File: src/rtl/pipe_hazard_ctrl.sv
`default_nettype none
// ============================================================================
// Module   : pipe_hazard_ctrl
// Brief    : Y86 5-stage stall/bubble control, halt/single-step sequencer
//            and saturating performance counters.
// Revision : 1.0
// ============================================================================
module pipe_hazard_ctrl #(
  parameter int         CNT_W  = 32,
  parameter logic [3:0] RSP_ID = 4'd5,
  parameter logic [3:0] RNONE  = 4'd15
) (
  input  logic             clk,
  input  logic             rst_n,
  input  logic [3:0]       D_icode,
  input  logic [3:0]       d_srcA,
  input  logic [3:0]       d_srcB,
  input  logic [3:0]       E_icode,
  input  logic [3:0]       E_dstM,
  input  logic             e_cnd,
  input  logic [3:0]       M_icode,
  input  logic [2:0]       m_stat,
  input  logic [2:0]       W_stat,
  input  logic [3:0]       W_icode,
  input  logic             step_mode,
  input  logic             step_req,
  output logic             F_stall,
  output logic             D_stall,
  output logic             W_stall,
  output logic             D_bubble,
  output logic             E_bubble,
  output logic             M_bubble,
  output logic             halted,
  output logic [CNT_W-1:0] cyc_cnt,
  output logic [CNT_W-1:0] stall_cnt,
  output logic [CNT_W-1:0] misp_cnt,
  output logic [CNT_W-1:0] ret_cnt
);

  localparam logic [3:0] I_JXX    = 4'h7;
  localparam logic [3:0] I_RET    = 4'h9;
  localparam logic [3:0] I_MRMOVQ = 4'h5;
  localparam logic [3:0] I_POPQ   = 4'hB;

  localparam logic [2:0] S_AOK = 3'd1;
  localparam logic [2:0] S_HLT = 3'd2;
  localparam logic [2:0] S_ADR = 3'd3;
  localparam logic [2:0] S_INS = 3'd4;

  localparam logic [CNT_W-1:0] CNT_ONE = {{(CNT_W-1){1'b0}}, 1'b1};

  typedef enum logic [1:0] {
    ST_RUN       = 2'd0,
    ST_STEP_WAIT = 2'd1,
    ST_STEP_GO   = 2'd2,
    ST_HALTED    = 2'd3
  } state_e;

  state_e           state_q, state_d;
  logic             halted_q, halted_d;
  logic [CNT_W-1:0] cyc_cnt_q, cyc_cnt_d;
  logic [CNT_W-1:0] stall_cnt_q, stall_cnt_d;
  logic [CNT_W-1:0] misp_cnt_q, misp_cnt_d;
  logic [CNT_W-1:0] ret_cnt_q, ret_cnt_d;

  logic load_use;
  logic ret_fl;
  logic misp;
  logic exc_m;
  logic exc_w;
  logic advancing;
  logic ret_retire;

  // %rsp hazards exactly like any other register, so it needs no special case.
  logic unused_params;
  assign unused_params = ^RSP_ID;

  always_comb begin
    load_use   = ((E_icode == I_MRMOVQ) || (E_icode == I_POPQ)) &&
                 (E_dstM != RNONE) &&
                 ((E_dstM == d_srcA) || (E_dstM == d_srcB));
    ret_fl     = (D_icode == I_RET) || (E_icode == I_RET) || (M_icode == I_RET);
    misp       = (E_icode == I_JXX) && !e_cnd;
    exc_m      = (m_stat == S_HLT) || (m_stat == S_ADR) || (m_stat == S_INS);
    exc_w      = (W_stat == S_HLT) || (W_stat == S_ADR) || (W_stat == S_INS);
    ret_retire = (W_icode == I_RET) && (W_stat == S_AOK);
    advancing  = (state_q == ST_RUN) || (state_q == ST_STEP_GO);
  end

  // Frozen states hold F/D/W and inject nothing.
  always_comb begin
    F_stall  = 1'b1;
    D_stall  = 1'b1;
    W_stall  = 1'b1;
    D_bubble = 1'b0;
    E_bubble = 1'b0;
    M_bubble = 1'b0;
    if (advancing) begin
      F_stall  = load_use || ret_fl;
      D_stall  = load_use;
      D_bubble = misp || (ret_fl && !load_use);
      E_bubble = misp || load_use;
      M_bubble = exc_m || exc_w;
      W_stall  = exc_w;
    end
  end

  always_comb begin
    state_d = state_q;
    case (state_q)
      ST_RUN, ST_STEP_GO: begin
        if (exc_w)          state_d = ST_HALTED;
        else if (step_mode) state_d = ST_STEP_WAIT;
        else                state_d = ST_RUN;
      end
      ST_STEP_WAIT: begin
        if (!step_mode)     state_d = ST_RUN;
        else if (step_req)  state_d = ST_STEP_GO;
        else                state_d = ST_STEP_WAIT;
      end
      ST_HALTED:            state_d = ST_HALTED;
      default:              state_d = ST_RUN;
    endcase
    halted_d = (state_d == ST_HALTED);
  end

  function automatic logic [CNT_W-1:0] sat_inc(input logic [CNT_W-1:0] v,
                                               input logic             en);
    return (en && (v != {CNT_W{1'b1}})) ? (v + CNT_ONE) : v;
  endfunction

  always_comb begin
    cyc_cnt_d   = sat_inc(cyc_cnt_q,   advancing);
    stall_cnt_d = sat_inc(stall_cnt_q, advancing && F_stall);
    misp_cnt_d  = sat_inc(misp_cnt_q,  advancing && misp);
    ret_cnt_d   = sat_inc(ret_cnt_q,   advancing && ret_retire);
  end

  always_ff @(posedge clk or negedge rst_n) begin
    if (!rst_n) begin
      state_q     <= ST_RUN;
      halted_q    <= 1'b0;
      cyc_cnt_q   <= '0;
      stall_cnt_q <= '0;
      misp_cnt_q  <= '0;
      ret_cnt_q   <= '0;
    end else begin
      state_q     <= state_d;
      halted_q    <= halted_d;
      cyc_cnt_q   <= cyc_cnt_d;
      stall_cnt_q <= stall_cnt_d;
      misp_cnt_q  <= misp_cnt_d;
      ret_cnt_q   <= ret_cnt_d;
    end
  end

  assign halted    = halted_q;
  assign cyc_cnt   = cyc_cnt_q;
  assign stall_cnt = stall_cnt_q;
  assign misp_cnt  = misp_cnt_q;
  assign ret_cnt   = ret_cnt_q;

endmodule
`default_nettype wire

File: config.mk
export PLATFORM = asap7
export DESIGN_NAME = pipe_hazard_ctrl
export DESIGN_NICKNAME = d
export VERILOG_FILES = /design/src/rtl/pipe_hazard_ctrl.sv
export SDC_FILE = /design/constraint.sdc
export NUM_CORES = 1
export LEC_CHECK = 0
export ABC_AREA = 1
export BUFFER_PORTS_ARGS = -buffer_cell BUFx2_ASAP7_75t_R
export CAP_MARGIN = 30
export CORE_ASPECT_RATIO = 2
export CORE_MARGIN = 1
export CORE_UTILIZATION = 30
export CORNER = WC
export DETAILED_ROUTE_END_ITERATION = 6
export SETUP_SLACK_MARGIN = 20.0
export SLEW_MARGIN = 20
export SYNTH_ARGS = -nofsm -noshare
export SYNTH_HDL_FRONTEND = slang
export SYNTH_SLANG_ARGS = --single-unit
File: constraint.sdc
# times in ps, capacitances in fF
create_clock -name clk -period 490 [get_ports clk]
set_input_delay 98 -clock clk [delete_from_list [all_inputs] [get_ports clk]]
set_output_delay 98 -clock clk [all_outputs]
set_load 5 [all_outputs]
**Yosys cells after proc, flatten, opt, wreduce, memory -nomap -nowiden**

Index checks and enable logic that the tools add are counted.
W data, S select, Z words.

- Add/subtract/negate cells: 4
- Multipliers: 0
- Divide/modulo/power cells: 0
- $lt $le $gt $ge: 0
- Eq/ne operators: 25
- Shift operators: 0
- Mux-type cells: 11
- Bitwise logic cells: 0
- Reductions and logical operators: 29

Operators by type and width:

| operator | count |
|---|---|
| $add A32 B1 Y32 const B | 4 |
| $ne A32 B32 Y1 const B | 4 |
| $eq A4 B4 Y1 const B | 5 |
| $logic_or A1 B1 Y1 | 13 |
| $eq A3 B2 Y1 const B | 4 |
| $logic_and A1 B1 Y1 | 12 |
| $eq A4 B3 Y1 const B | 2 |
| $eq A4 B4 Y1 | 2 |
| $mux W1 | 7 |
| $eq A2 B2 Y1 const B | 3 |
| $eq A3 B3 Y1 const B | 2 |
| $mux W2 | 3 |
| $pmux W2 S3 | 1 |
| $ne A4 B4 Y1 const B | 1 |
| $eq A3 B1 Y1 const B | 1 |
| $eq A2 B1 Y1 const B | 1 |
| $logic_not A1 Y1 | 2 |
| $logic_not A2 Y1 | 1 |
| $reduce_or A2 Y1 | 1 |

- Bits in registers: 131
- Latch bits: 0
- RAM bits: 0
- Bits in read-only memories: 0
- Bits of input ports: 39
- Output and inout port bits: 135
- Word-level logic and storage cells: 75
- Memories: 0

**Depth between registers and ports, before layout**

Gate-level depths: netlist (run 1).

- Depth after elaboration: 8
- Depth in mapped cells: 10
- Mapped depth without buffers: 9

**Least setup slack after synthesis (run 1)**

OpenSTA, ideal clock, no wires.

- Path type: input to output
- Start: input E_icode[2]
- End: output F_stall
- Data arrival time: 388.1 ps
- Slack: 3.9 ps
- Stages: 9
- Path buffers: 2
- Cell sequence: INVx1 NAND2x1 NOR2x1 OAI21x1 AOI21x1 AOI21x1 BUFx3 BUFx2 NAND2x1

- Word-level cells in the longest chain between the ends: 6
- Elaborated cells between the ends (all ways): 10
- Classes of those cells: eq/ne: 3; mux: 1; reduce/logical: 6

Ends and longest elaborated chain:

| what | line | text |
|---|---|---|
| start: declaration | 18 | `input logic [3:0] E_icode,` |
| $eq A4 B3 Y1 or $eq A4 B4 Y1 (tied branches) | 79 | `load_use = ((E_icode == I_MRMOVQ) \|\| (E_icode == I_POPQ)) &&` |
| $logic_or A1 B1 Y1 | 79 |  |
| $logic_and A1 B1 Y1 | 79 |  |
| $logic_and A1 B1 Y1 | 80 | `(E_dstM != RNONE) &&` |
| $logic_or A1 B1 Y1 * | 99 | `F_stall = load_use \|\| ret_fl;` |
| $mux W1 * | 98 | `if (advancing) begin` |
| end: declaration | 27 | `output logic F_stall,` |

Mark *: on every way between the ends. The rest lies on a longest branch, timed or not.

**Worst setup path after layout (run 1)**

- Start: register state_q[0]
- End: output E_bubble

- Word-level cells in the longest chain between the ends: 3
- Elaborated cells between the ends (all ways): 4
- Classes of those cells: eq/ne: 1; mux: 1; reduce/logical: 2

Ends and longest elaborated chain:

| what | line | text |
|---|---|---|
| start: declaration | 59 | `state_e state_q, state_d;` |
| start signal: assignment | 148 | `state_q <= state_d;` |
| $eq A2 B2 Y1 or $logic_not A2 Y1 (tied branches) | 87 | `advancing = (state_q == ST_RUN) \|\| (state_q == ST_STEP_GO);` |
| $logic_or A1 B1 Y1 * | 87 |  |
| $mux W1 * | 98 |  |
| end: declaration | 31 | `output logic E_bubble,` |

Marked as above.

==> results.md, run 1 <==
Outcome:
- The run finished, with violations left.
- The checks that failed: setup timing.

Place:
- The post-placement worst setup slack is -4.73 ps.
- The cell total after placement is around 1.6k.
- The last weighted congestion value of the routability-driven placer is 0.558.
- The number of port buffers is 173.
- The HPWL after detailed placement is about 2800 µm.
- The placed instances occupy a cell area of 168 µm².

Critical path:
- The critical register-to-register path startpoint is state_q[0]$_DFF_PN0_.
- In this run the worst path has a maximum fanout of 3.
- The top cell family by delay on the critical path is flip-flops.
- Setup slack on the worst reg-to-reg path comes out at just under 20 ps.
- Data on the critical path arrives at its endpoint at slightly above 400 ps.
- The worst setup path startpoint is state_q[0]$_DFF_PN0_.
- The combined buffer and inverter count along the critical path is 3.
- The total stage count of the critical path is 6.
- The required arrival time at the worst endpoint is between 300 and 400 ps.
- The library cell contributing the largest single delay on the critical path is DFFASRHQNx1_ASAP7_75t_R.
- The end point of the critical path is E_bubble.
- By startpoint and endpoint, the worst setup path is classified as reg -> out.
- The worst setup path is captured at an output port.
- The worst register-to-register path has a depth of 9.
- The category of the worst setup path launch point is a flop.
- The largest single stage delay on the critical path is 110 ps.
- The endpoint of the most critical register-to-register path is ret_cnt[17]$_DFFE_PN0P_.
- Traced cell by cell, the critical path runs through INVx3 -> NOR2x1 -> NAND3x2 -> INVx4 -> AO21x1 -> BUFx3.

Power:
- The areal power density over the cells is 4780 nW/µm².
- The worst-case IR drop observed on VDD is 2420 µV.
- The leakage power summed over all cells is approximately 2200 nW.
- The post-layout total power is about 870 µW.
- The clock network is responsible for 38.3% of the overall power.
- Of the total power, the share spent switching nets is a little over a third.
- The sequential share of power is 27.1%.
- The switching power is 316 µW.
- The share of total power in combinational logic is 34.6%.
- The internal power of the cells totals ~550 µW.

Final layout:
- The area growth from synthesis to layout is 29.8%.
- The layout has 2396 filler cells.
- Once layout is complete, the cells apart from fillers number between 1.5k and 2k.
- The finished cells cover 181 µm².
- The number of inserted diodes is 0.
- The fraction of final layout cells sized beyond drive strength 1 is 36.6%.
- The net count of the finished layout is about 1.5k.

Logic synthesis:
- The gate count after technology mapping is 1056.
- The synthesized netlist contains 34 unique library cells.
- Sorting the synthesized cells by area gives the leading types as DFFASRHQNx1_ASAP7_75t_R 36%, NOR2x1_ASAP7_75t_R 11%, XOR2x2_ASAP7_75t_R 9.5%.
- Summing the areas of all compound-gate instances in the mapped netlist gives around an eighth of the synthesized area.
- The post-synthesis instance area is 140 µm².
- For this run, the number of Yosys warnings is 1.
- By area, the combinational part of the netlist is dominated by simple AND/OR/NAND/NOR gates.
- After synthesis, the most frequently instantiated cells are 174 x NOR2x1_ASAP7_75t_R, 162 x INVx1_ASAP7_75t_R, 131 x DFFASRHQNx1_ASAP7_75t_R.
- The xor/xnor share of the synthesized area is 10.1%.
- Counting flops with an async set or reset pin after synthesis yields a share of 100%.
- The share of the Yosys chip area taken by registers is between 30% and 40%.
- NOR2x1_ASAP7_75t_R is the most common cell in the netlist.
- The synthesized-area fraction occupied by adder cells is 0%.
- After synthesis the netlist holds a flip-flop and latch count of 131.
- Among all flip-flop cells after synthesis, the most frequent one is DFFASRHQNx1_ASAP7_75t_R.
- The mean instance size in the synthesized netlist is between 0.1 and 0.15 µm².
- The most area-hungry cell type in the Yosys netlist is DFFASRHQNx1_ASAP7_75t_R.
- The synthesized netlist devotes a little over a third of its cell area to simple gates.
- Summed over its instances, the top area cell type makes up 35.5% of the synthesized netlist area.

Timing:
- For the final database, setup skew stands at 9.07 ps.
- At the pin with the least slew margin, the transition time is approximately 150 ps.
- The part of the cycle the worst path needs is 103%.
- The total count of max-transition violations in the final report is 0.
- The post-route minimum period is 504 ps.
- The maximum clock rate is 1.99 GHz.
- The number of hold violations in the final report was 0.
- The worst slew margin relative to its limit is 52.8%.
- Setup repair after global routing could not meet its margin everywhere.
- The final setup slack of the worst path is -13.6 ps.
- Across all hold checks on the routed design, the worst slack comes to 22.5 ps.
- Setup violations remaining at the end of the flow were counted as 3.

Global route:
- The global-route usage over all layers is 7.45%.
- Summed over all layers, the global routing overflow is 0.
- The number of global-route vias before repair is 9815.
- The first global-routing pass estimated 5260 µm of wire.
- The largest net degree at the start of global routing is 44.

Die:
- For this configuration, the core starts out at a cell density of 30.3%.
- The core footprint is 460 µm².
- During I/O placement, the number of pins put on the boundary was 174.
- The number of core rows is 112.
- The height of the chip is 32.5 µm.
- The die outline width is 17.3 µm.
- The die footprint is 561 µm².

CTS:
- In this run, CTS created clock tree buffers numbering 17.
- The number of clock sinks seen by CTS is around 130.
- Counting along the longest clock path gives a buffer depth of 2.
- The tree is rooted in a BUFx8_ASAP7_75t_R.
- The CTS tree is done.
- CTS built an H-tree with a depth of 4.
- After clock tree synthesis, the clock-pin slew on the worst setup and hold paths is 19 ps.
- The clock latency reported for the late side of the worst-skew pair is 116 ps.

Min path:
- In this run the worst hold path is classified as in -> async.

Drt:
- The wire length on M4 is 263 µm.
- For this block, the initial DRC count from the detailed router was 127.
- The via count of the routed design is 10.0k.
- The detailed router put a total of 1170 µm of wire on M2.
- Using the TritonRoute via totals, the vias-per-cell ratio works out to 5.82.
- After detailed routing, the number of remaining DRC violations is 0.
- The first TritonRoute pass finished after 3 iterations.
- Summed over all nets, wire length on M3 after detailed routing comes to about 1900 µm.
- In this run the remaining antenna-violating nets after routing total 0.
- The routed length per placed instance is 1.97 µm.
- The routed wire length is 3380 µm.

Run:
- The count of maximum capacitance violations is 0.
layout by cell type, fill, tap and decap left out, drive strengths merged:
master and count:
NAND3 34, AND2 53, NOR3 12, TIEHI 131
INV 189, AO21 24, OR5 1, DFFASRHQN 131
OA21 3, OR2 3, XNOR2 5, BUF 319
AND4 6, NAND2 136, AOI22 7, OR3 7
AOI21 44, AND3 43, NOR2 194, OAI21 71
OA22 1, XOR2 83
cell families after synthesis:
kind of cell / after synthesis
AND/OR/NAND/NOR: 489
buffers and inverters: 197
other: 1
XOR/XNOR: 88
AO/OA/AOI/OAI: 150
flip-flops: 131
power by group through the flow:
stage | clock (mW) | sequential (mW) | combinational (mW)
6_report | 0.332 | 0.235 | 0.300
3_3_place_gp | 0 | 0.241 | 0.272
5_1_grt | 0.348 | 0.237 | 0.315
3_5_place_dp | 0 | 0.241 | 0.273
4_1_cts | 0.338 | 0.236 | 0.289
2_1_floorplan | 0 | 0.246 | 0.195
worst min path at each step:
stage	endpoint	cells past startpoint	from	slack [ps]
floorplan	cyc_cnt[0]$_DFFE_PN0P_	0	rst_n	70
global placement	misp_cnt[31]$_DFFE_PN0P_	1	misp_cnt[31]$_DFFE_PN0P_	91
detailed placement	misp_cnt[31]$_DFFE_PN0P_	1	misp_cnt[31]$_DFFE_PN0P_	95
CTS	misp_cnt[17]$_DFFE_PN0P_	2	rst_n	22
global route	misp_cnt[17]$_DFFE_PN0P_	2	rst_n	21
finish	misp_cnt[17]$_DFFE_PN0P_	2	rst_n	22
stage by stage:
step                util [%]  TNS, ps
finish                  39.4    -25.1
global route            39.4     -106
detailed placement      36.5    -40.2
floorplan                  -        0
CTS                     38.5    -95.0
global placement        36.5    -21.8
state kept, by name (all words and copies together), names as in the netlist:
register	count
cyc_cnt	32
halted	1
ret_cnt	32
misp_cnt	32
stall_cnt	32
state_q	2
per-layer routing:
| layer | up-vias | share of wire, % | global-route usage, % |
|---|---|---|---|
| M2 | 5568 | 34 | 14.4 |
| M5 | 0 | 2.8 | 2.19 |
| M1 | 3972 | - | - |
| M6 | 0 | 0 | 0 |
| M3 | 391 | 55 | 16.7 |
| M7 | - | 0 | 0 |
| M4 | 81 | 7.8 | 2.69 |
final cells by class:
cell class | count | area (µm²) | share of cell area, %
clock buffers | 24 | 6.28 | 3.47
clock inverters | 7 | 0.569 | 0.314
inverters | 182 | 8.47 | 4.67
multi-input cells | 727 | 80.6 | 44.5
flip-flops and latches | 131 | 49.7 | 27.4
well taps | 224 | 6.53 | 3.60
tie cells | 131 | 5.73 | 3.16
repair buffers | 295 | 23.4 | 12.9
worst register-to-register path: stages, from the launching register on:
cell                     delay, ps
DFFASRHQNx1_ASAP7_75t_R        103
BUFx3_ASAP7_75t_R               48
BUFx6f_ASAP7_75t_R              28
AND2x4_ASAP7_75t_R              25
AND4x2_ASAP7_75t_R              62
INVx3_ASAP7_75t_R               19
AOI21x1_ASAP7_75t_R             36
BUFx10_ASAP7_75t_R              50
NAND2x2_ASAP7_75t_R             16
XOR2x2_ASAP7_75t_R              49
timing repair:
action,4_1_cts,5_1_grt
endpoints found under the setup margin,46,72
gates cloned,2,1
hold buffers,1,0
pin swaps,4,18
resized for setup,34,25
hold endpoints to repair,2,0
setup buffers,15,41
Power figures use the tool's default switching activity.
==> run 2, diff against run 1 <==
==> constraint.sdc (replaced) <==
# times in ps, capacitances in fF
create_clock -name clk -period 654 [get_ports clk]
set_input_delay 130.8 -clock clk [delete_from_list [all_inputs] [get_ports clk]]
set_output_delay 130.8 -clock clk [all_outputs]
set_load 5 [all_outputs]
==> results.md, run 2 (synthesized netlist as in run 1, its figures left out) <==
Drt:
- The via count of the routed design is 9650.
- For this run, the detailed router's first-pass iteration total came to 3.
- After detailed routing, the number of remaining DRC violations is 0.
- The number of DRC markers after the initial detailed-route iteration is 145.
- Dividing the detail-routed wire length by the instance count gives 2.04 µm.
- The routed via count divided by cell count is 5.99.
- The routed design has 3290 µm of wire.
- The antenna violation net count after detailed routing is 0.

Place:
- The cell total after placement is 1580.
- The number of port buffers is 173.
- The detailed placer's ending HPWL is 2670 µm.
- Routability-driven placement finished with a final weighted congestion of 0.572.
- Prior to clock tree synthesis, the placed netlist has a worst setup slack of roughly 76 ps.
- The placed instances occupy a cell area of 164 µm².

Die:
- The die covers 561 µm².
- The height of the chip is 32.5 µm.
- The initial utilization of the core area, before any placement, comes to 30.3%.
- After floorplanning, the core was divided into 112 placement rows.
- The die outline width is 17.3 µm.
- In this run the standard cell core region covers around 460 µm².
- The top-level I/O count is 174.

CTS:
- Clock tree synthesis inserted a total of 17 buffers.
- The CTS tree is done.
- The clock latency reported for the late side of the worst-skew pair is 115 ps.
- The maximum clock insertion buffer count is 2.
- In this run the clock root is driven by a BUFx8_ASAP7_75t_R.
- After clock tree synthesis, the clock-pin slew on the worst setup and hold paths is about 18 ps.
- The number of clock sinks seen by CTS is about 130.
- The H-tree was split into 4 levels.

Timing:
- The worst pin sits at a relative slew slack of 40.6%.
- The final setup slack of the worst path is 79.2 ps.
- The worst hold slack is ~48 ps.
- The total count of max-transition violations in the final report was 0.
- The number of hold violations in the final report is 0.
- Timing would allow up to 1.74 GHz.
- Setup repair after global routing left no endpoint under its margin.
- The worst path needs 575 ps of the cycle, external delays included.
- Setup violations remaining at the end of the flow were counted as 0.
- After layout, the worst path uses just under 90% of the clock period.
- The clock arrives with around 9.8 ps of skew.
- For the pin with the worst max-slew slack, the measured transition is between 150 and 200 ps.
- The summed negative setup slack over all endpoints is 0 ps.

Power:
- The share of total power in the clock network is 40.9%.
- Cell internal power was estimated by the tool at ~400 µW.
- In this run, flip-flops and latches consume 29.4% of the power.
- The switching power is 227 µW.
- In this run the static leakage power is 1900 nW.
- The maximum resistive drop on vdd is 1780 µV.
- The post-layout total power is approximately 630 µW.
- Net switching is 36.0% of the power.
- The areal power density over the cells is 3680 nW/µm².
- The share of total power in combinational logic is 29.7%.

Critical path:
- The worst setup path is captured at an output port.
- The required arrival time at the worst endpoint is 523 ps.
- The combined buffer and inverter count along the critical path is 3.
- The cell depth of the worst flop-to-flop path is 8.
- The critical path goes through INVx3 -> NOR2x1 -> NAND3x2 -> INVx2 -> AO21x1 -> BUFx2.
- On the critical path, the stage with the largest delay is an instance of DFFASRHQNx1_ASAP7_75t_R.
- The arrival time at the worst endpoint is about 440 ps.
- The top cell family by delay on the critical path is flip-flops.
- Along the worst path, the maximum fanout reaches 6.
- In this design, the stage delay of the slowest critical-path cell is 110 ps.
- The critical register-to-register path startpoint is state_q[0]$_DFF_PN0_.
- The worst setup path startpoint is state_q[0]$_DFF_PN0_.
- The category of the worst setup path launch point is a flop.
- Counting buffers and inverters, the worst setup path is 6 cells deep.
- The critical path class is reg -> out.

Final layout:
- The library cells used most frequently in the layout, excluding fill and tap cells, are 184 x BUFx2_ASAP7_75t_R, 174 x NOR2x1_ASAP7_75t_R, 161 x INVx1_ASAP7_75t_R, 131 x DFFASRHQNx1_ASAP7_75t_R, 131 x TIEHIx1_ASAP7_75t_R.
- The number of nets in the layout is 1417.
- The leading cell type in the layout, fill and taps excluded is BUFx2_ASAP7_75t_R.
- The post-route non-filler standard cell count is about 1.6k.
- 0 antenna diodes ended up in the layout.
- Cells with a size suffix above 1 make up a little under a third of the layout.
- The core utilization of the finished layout is between 30% and 40%.
- With fillers left out, the area of the finished cells amounts to 171 µm².
- The area growth from synthesis to layout is 22.5%.

Min path:
- The kind of path behind the tightest hold check is in -> async.

Run:
- The count of maximum capacitance violations is 0.

Global route:
- The global-route usage over all layers is 7.26%.
- The number of global-route vias before repair is 9400.
- The largest net degree at the start of global routing is 59.
- The wire length of the first global-routing pass is about 5100 µm.
- The residual overflow from global routing is 0.

Outcome:
- The flow ran to the end, and the final reports show no timing, DRC or antenna violations.
## run 2: power groups by stage
stage | clock network (mW) | registers, mW | logic (mW)
after floorplan | 0 | 0.184 | 0.146
after global placement | 0 | 0.188 | 0.185
after detailed placement | 0 | 0.189 | 0.186
after CTS | 0.263 | 0.185 | 0.189
after global routing | 0.270 | 0.187 | 0.197
final | 0.258 | 0.185 | 0.187
## run 2: layer usage
| metal | GRT usage, % | up-vias | routed length (µm) |
|---|---|---|---|
| M7 | 0 | - | 0 |
| M6 | 0 | 0 | 0 |
| M5 | 2.12 | 0 | 83 |
| M4 | 2.58 | 85 | 248 |
| M3 | 16.0 | 394 | 1780 |
| M2 | 14.4 | 5414 | 1180 |
| M1 | - | 3757 | - |
## run 2: layout make-up
| class | instances | area [µm²] |
|---|---|---|
| Tie cell | 131 | 5.73 |
| Clock inverter | 2 | 0.146 |
| Fill cell | 2320 | 289 |
| Clock buffer | 27 | 6.94 |
| Sequential cell | 131 | 49.7 |
| Multi-Input combinational cell | 727 | 79.8 |
| Timing Repair Buffer | 188 | 13.9 |
| Inverter | 182 | 8.37 |
| Tap cell | 224 | 6.53 |
## run 2: worst paths after layout
check	end	slack, ps
worst max register to register	ret_cnt[1]$_DFFE_PN0P_	83
max in group asynchronous	stall_cnt[23]$_DFFE_PN0P_	444
min in group clk	state_q[0]$_DFF_PN0_	57
worst min register to register	misp_cnt[31]$_DFFE_PN0P_	92
worst min-delay path	misp_cnt[16]$_DFFE_PN0P_	48
worst max-delay path	E_bubble	79
## run 2: timing repair
item / CTS / global route
resized for setup: 1 / 0
setup buffers: 1 / 2
setup endpoints to repair: 3 / 2
hold buffers: 0 / 0
==> run 3, diff against run 2 <==
--- a/config.mk
+++ b/config.mk
@@ -12,7 +12,10 @@
 export CORE_MARGIN = 1
 export CORE_UTILIZATION = 30
 export CORNER = WC
+export CTS_CLUSTER_SIZE = 10
 export DETAILED_ROUTE_END_ITERATION = 6
+export GPL_TIMING_DRIVEN = 0
+export REMOVE_ABC_BUFFERS = 1
 export SETUP_SLACK_MARGIN = 20.0
 export SLEW_MARGIN = 20
 export SYNTH_ARGS = -nofsm -noshare
==> results.md, run 3 (synthesized netlist as in run 1, its figures left out) <==
Global route:
- The largest net degree at the start of global routing is 49.
- The wire length of the first global-routing pass is 4990 µm.
- Across every metal layer, demand over resource in global routing totals 6.97%.
- The number of global-route vias before repair is 9534.
- The total overflow left after global routing is 0.

CTS:
- TritonCTS built the clock tree.
- The number of clock sinks seen by CTS is approximately 130.
- The tree is rooted in a BUFx8_ASAP7_75t_R.
- The clock input transition at the sequential cells of the worst setup and hold paths is 20 ps.
- The later pin in the worst-skew pair is clocked with a latency of roughly 120 ps.
- In this run, CTS created clock tree buffers numbering 17.
- The maximum clock insertion buffer count is 2.
- In this run the number of H-tree levels came out at 4.

Outcome:
- The run finished with clean final reports.

Power:
- Sequential cells account for 29.0% of the total power.
- The internal portion of the total power is 396 µW.
- Power spread over the standard cell area amounts to between 3000 and 4000 nW/µm².
- The maximum resistive drop on vdd is ~1700 µV.
- The analysis attributes to cell leakage a power of 1960 nW.
- In this run the power spent charging and discharging nets is 236 µW.
- Per report_power, the combinational group accounts for 30.4% of the total.
- Net switching is 37.2% of the power.
- The post-layout total power is roughly 630 µW.
- The share of total power in the clock network is slightly above 40%.

Drt:
- The count of TritonRoute iterations in the first routing pass is 4.
- The antenna violation net count after detailed routing is 0.
- The routed length per placed instance is 1.95 µm.
- After detailed routing, the number of remaining DRC violations is 0.
- The via count of the routed design is 9511.
- The routed wire length is 3160 µm.
- In this run, the number of DRC markers left after iteration 0 of detailed routing was 131.
- After detailed routing, the number of vias per cell comes to 5.87.

Run:
- The count of maximum capacitance violations is 0.

Place:
- The last weighted congestion value of the routability-driven placer is 0.549.
- The post-detailed-placement cell area is 166 µm².
- After legalization and detailed placement, the total HPWL measured about 2600 µm.
- In this run the tool buffered the top-level ports with 173 buffer cells.

Die:
- The die footprint is 561 µm².
- The core region is approximately 460 µm².
- For this configuration, the core starts out at a cell density of 30.3%.
- The height of the chip is 32.5 µm.
- Measured along the x axis, the die boundary spans 17.3 µm.
- Pin placement for this block handled 174 I/O pins.
- The number of core rows is 112.

Critical path:
- The critical path class is reg -> reg.
- The category of the worst setup path launch point is a flop.
- The worst setup path is captured at a flop.
- The critical register-to-register path startpoint is state_q[0]$_DFF_PN0_.
- The required arrival time at the worst endpoint is between 700 and 800 ps.
- The endpoint identified for the worst register-to-register timing path is ret_cnt[1]$_DFFE_PN0P_.
- Along the worst path, the maximum fanout reaches 12.
- The cell depth of the worst flop-to-flop path is 10.
- At the worst endpoint, the arrival time is 682 ps.
- The slack of the worst reg-to-reg path is 51 ps.

Timing:
- The worst pin sits at a relative slew slack of 24.4%.
- The transition time at the pin with the least slew margin is 242 ps.
- Across the routed clock network, the largest skew measured is 10.2 ps.
- The part of the cycle the worst path needs is 92.1%.
- Setup repair after global routing left no endpoint under its margin.
- The maximum clock rate is 1.66 GHz.
- The worst path in the final design needs a cycle of 603 ps, including I/O delays and setup.
- The number of hold violations in the final report is 0.
- The final setup violation count is 0.
- The total count of max-transition violations in the final report was 0.

Final layout:
- The number of antenna diodes in the final layout is 0.
- The top cell types in the final layout, fill and taps aside, are 174 x NOR2x1_ASAP7_75t_R, 174 x BUFx2_ASAP7_75t_R, 161 x INVx1_ASAP7_75t_R, 131 x DFFASRHQNx1_ASAP7_75t_R, 131 x TIEHIx1_ASAP7_75t_R.
- The final design instance area without fill is 173 µm².
- Cells with a size suffix above 1 make up 30.9% of the layout.
- The area growth from synthesis to layout is 23.9%.
- The number of nets in the layout is between 1k and 1.5k.
- Once layout is complete, the utilization of the core stands at 37.6%.

Min path:
- The kind of path behind the tightest hold check is in -> async.
## run 3: cell types whose count changed in the layout (fill, tap and decap cells not counted), sizes merged
cell | previous run | this run
BUF | 215 | 216
INV | 184 | 192
## run 3: stage by stage
step / setup slack, ps / cells / hold slack, ps / setup TNS, ps
after floorplan: -6.99 / 1171 / 85.8 / -6.99
after global placement: -130 / 1568 / 90.4 / -2812
after detailed placement: -9.32 / 1585 / 91.0 / -44.1
after CTS: 27.4 / 1619 / 16.9 / 0
after global routing: 25.0 / 1621 / 13.8 / 0
final: 51.4 / 1621 / 19.3 / 0
## run 3: worst max-delay path by stage
| stage | slack [ps] | from | to | cells after the start |
|---|---|---|---|---|
| final | 51 | state_q[0]$_DFF_PN0_ | ret_cnt[1]$_DFFE_PN0P_ | 10 |
| after global routing | 25 | state_q[0]$_DFF_PN0_ | ret_cnt[1]$_DFFE_PN0P_ | 10 |
| after CTS | 27 | state_q[0]$_DFF_PN0_ | D_bubble | 7 |
| after detailed placement | -9 | E_dstM[2] | stall_cnt[13]$_DFFE_PN0P_ | 12 |
| after global placement | -130 | state_q[0]$_DFF_PN0_ | stall_cnt[11]$_DFFE_PN0P_ | 5 |
| after floorplan | -7 | E_icode[2] | F_stall | 7 |
## run 3: worst max-delay path, stage by stage (launching register included)
cell and delay [ps]:
DFFASRHQNx1_ASAP7_75t_R 85, BUFx6f_ASAP7_75t_R 33, BUFx5_ASAP7_75t_R 46, AND2x2_ASAP7_75t_R 36
AND4x1_ASAP7_75t_R 81, INVx1_ASAP7_75t_R 52, AOI21x1_ASAP7_75t_R 70, BUFx4f_ASAP7_75t_R 58
BUFx6f_ASAP7_75t_R 35, NAND2x1_ASAP7_75t_R 15, XOR2x2_ASAP7_75t_R 49
## run 3: power groups by stage
stage,sequential [mW],clock [mW],combinational (mW)
2_1_floorplan,0.186,0,0.140
3_3_place_gp,0.190,0,0.181
3_5_place_dp,0.190,0,0.189
4_1_cts,0.184,0.262,0.195
5_1_grt,0.186,0.269,0.203
6_report,0.184,0.257,0.193
## run 3: layer usage
| layer | up-vias | global-route usage, % | routed length [µm] |
|---|---|---|---|
| M1 | 3772 | - | - |
| M2 | 5299 | 13.4 | 1100 |
| M3 | 375 | 15.7 | 1720 |
| M4 | 65 | 2.63 | 264 |
| M5 | 0 | 1.95 | 72 |
| M6 | 0 | 0 | 0 |
| M7 | - | 0 | 0 |
## run 3: cell type report
class | count | area, µm²
Clock buffer | 22 | 6.24
Clock inverter | 10 | 0.860
Fill cell | 2275 | 287
Inverter | 182 | 8.38
Multi-Input combinational cell | 727 | 79.8
Sequential cell | 131 | 49.7
Tap cell | 224 | 6.53
Tie cell | 131 | 5.73
Timing Repair Buffer | 194 | 15.9
## run 3: what timing repair did
item                                    in CTS  in global routing
endpoints found under the setup margin      11                  2
setup buffers                                2                  2
hold buffers                                 0                  0
resized for setup                            1                  1
pin swaps                                    0                  1
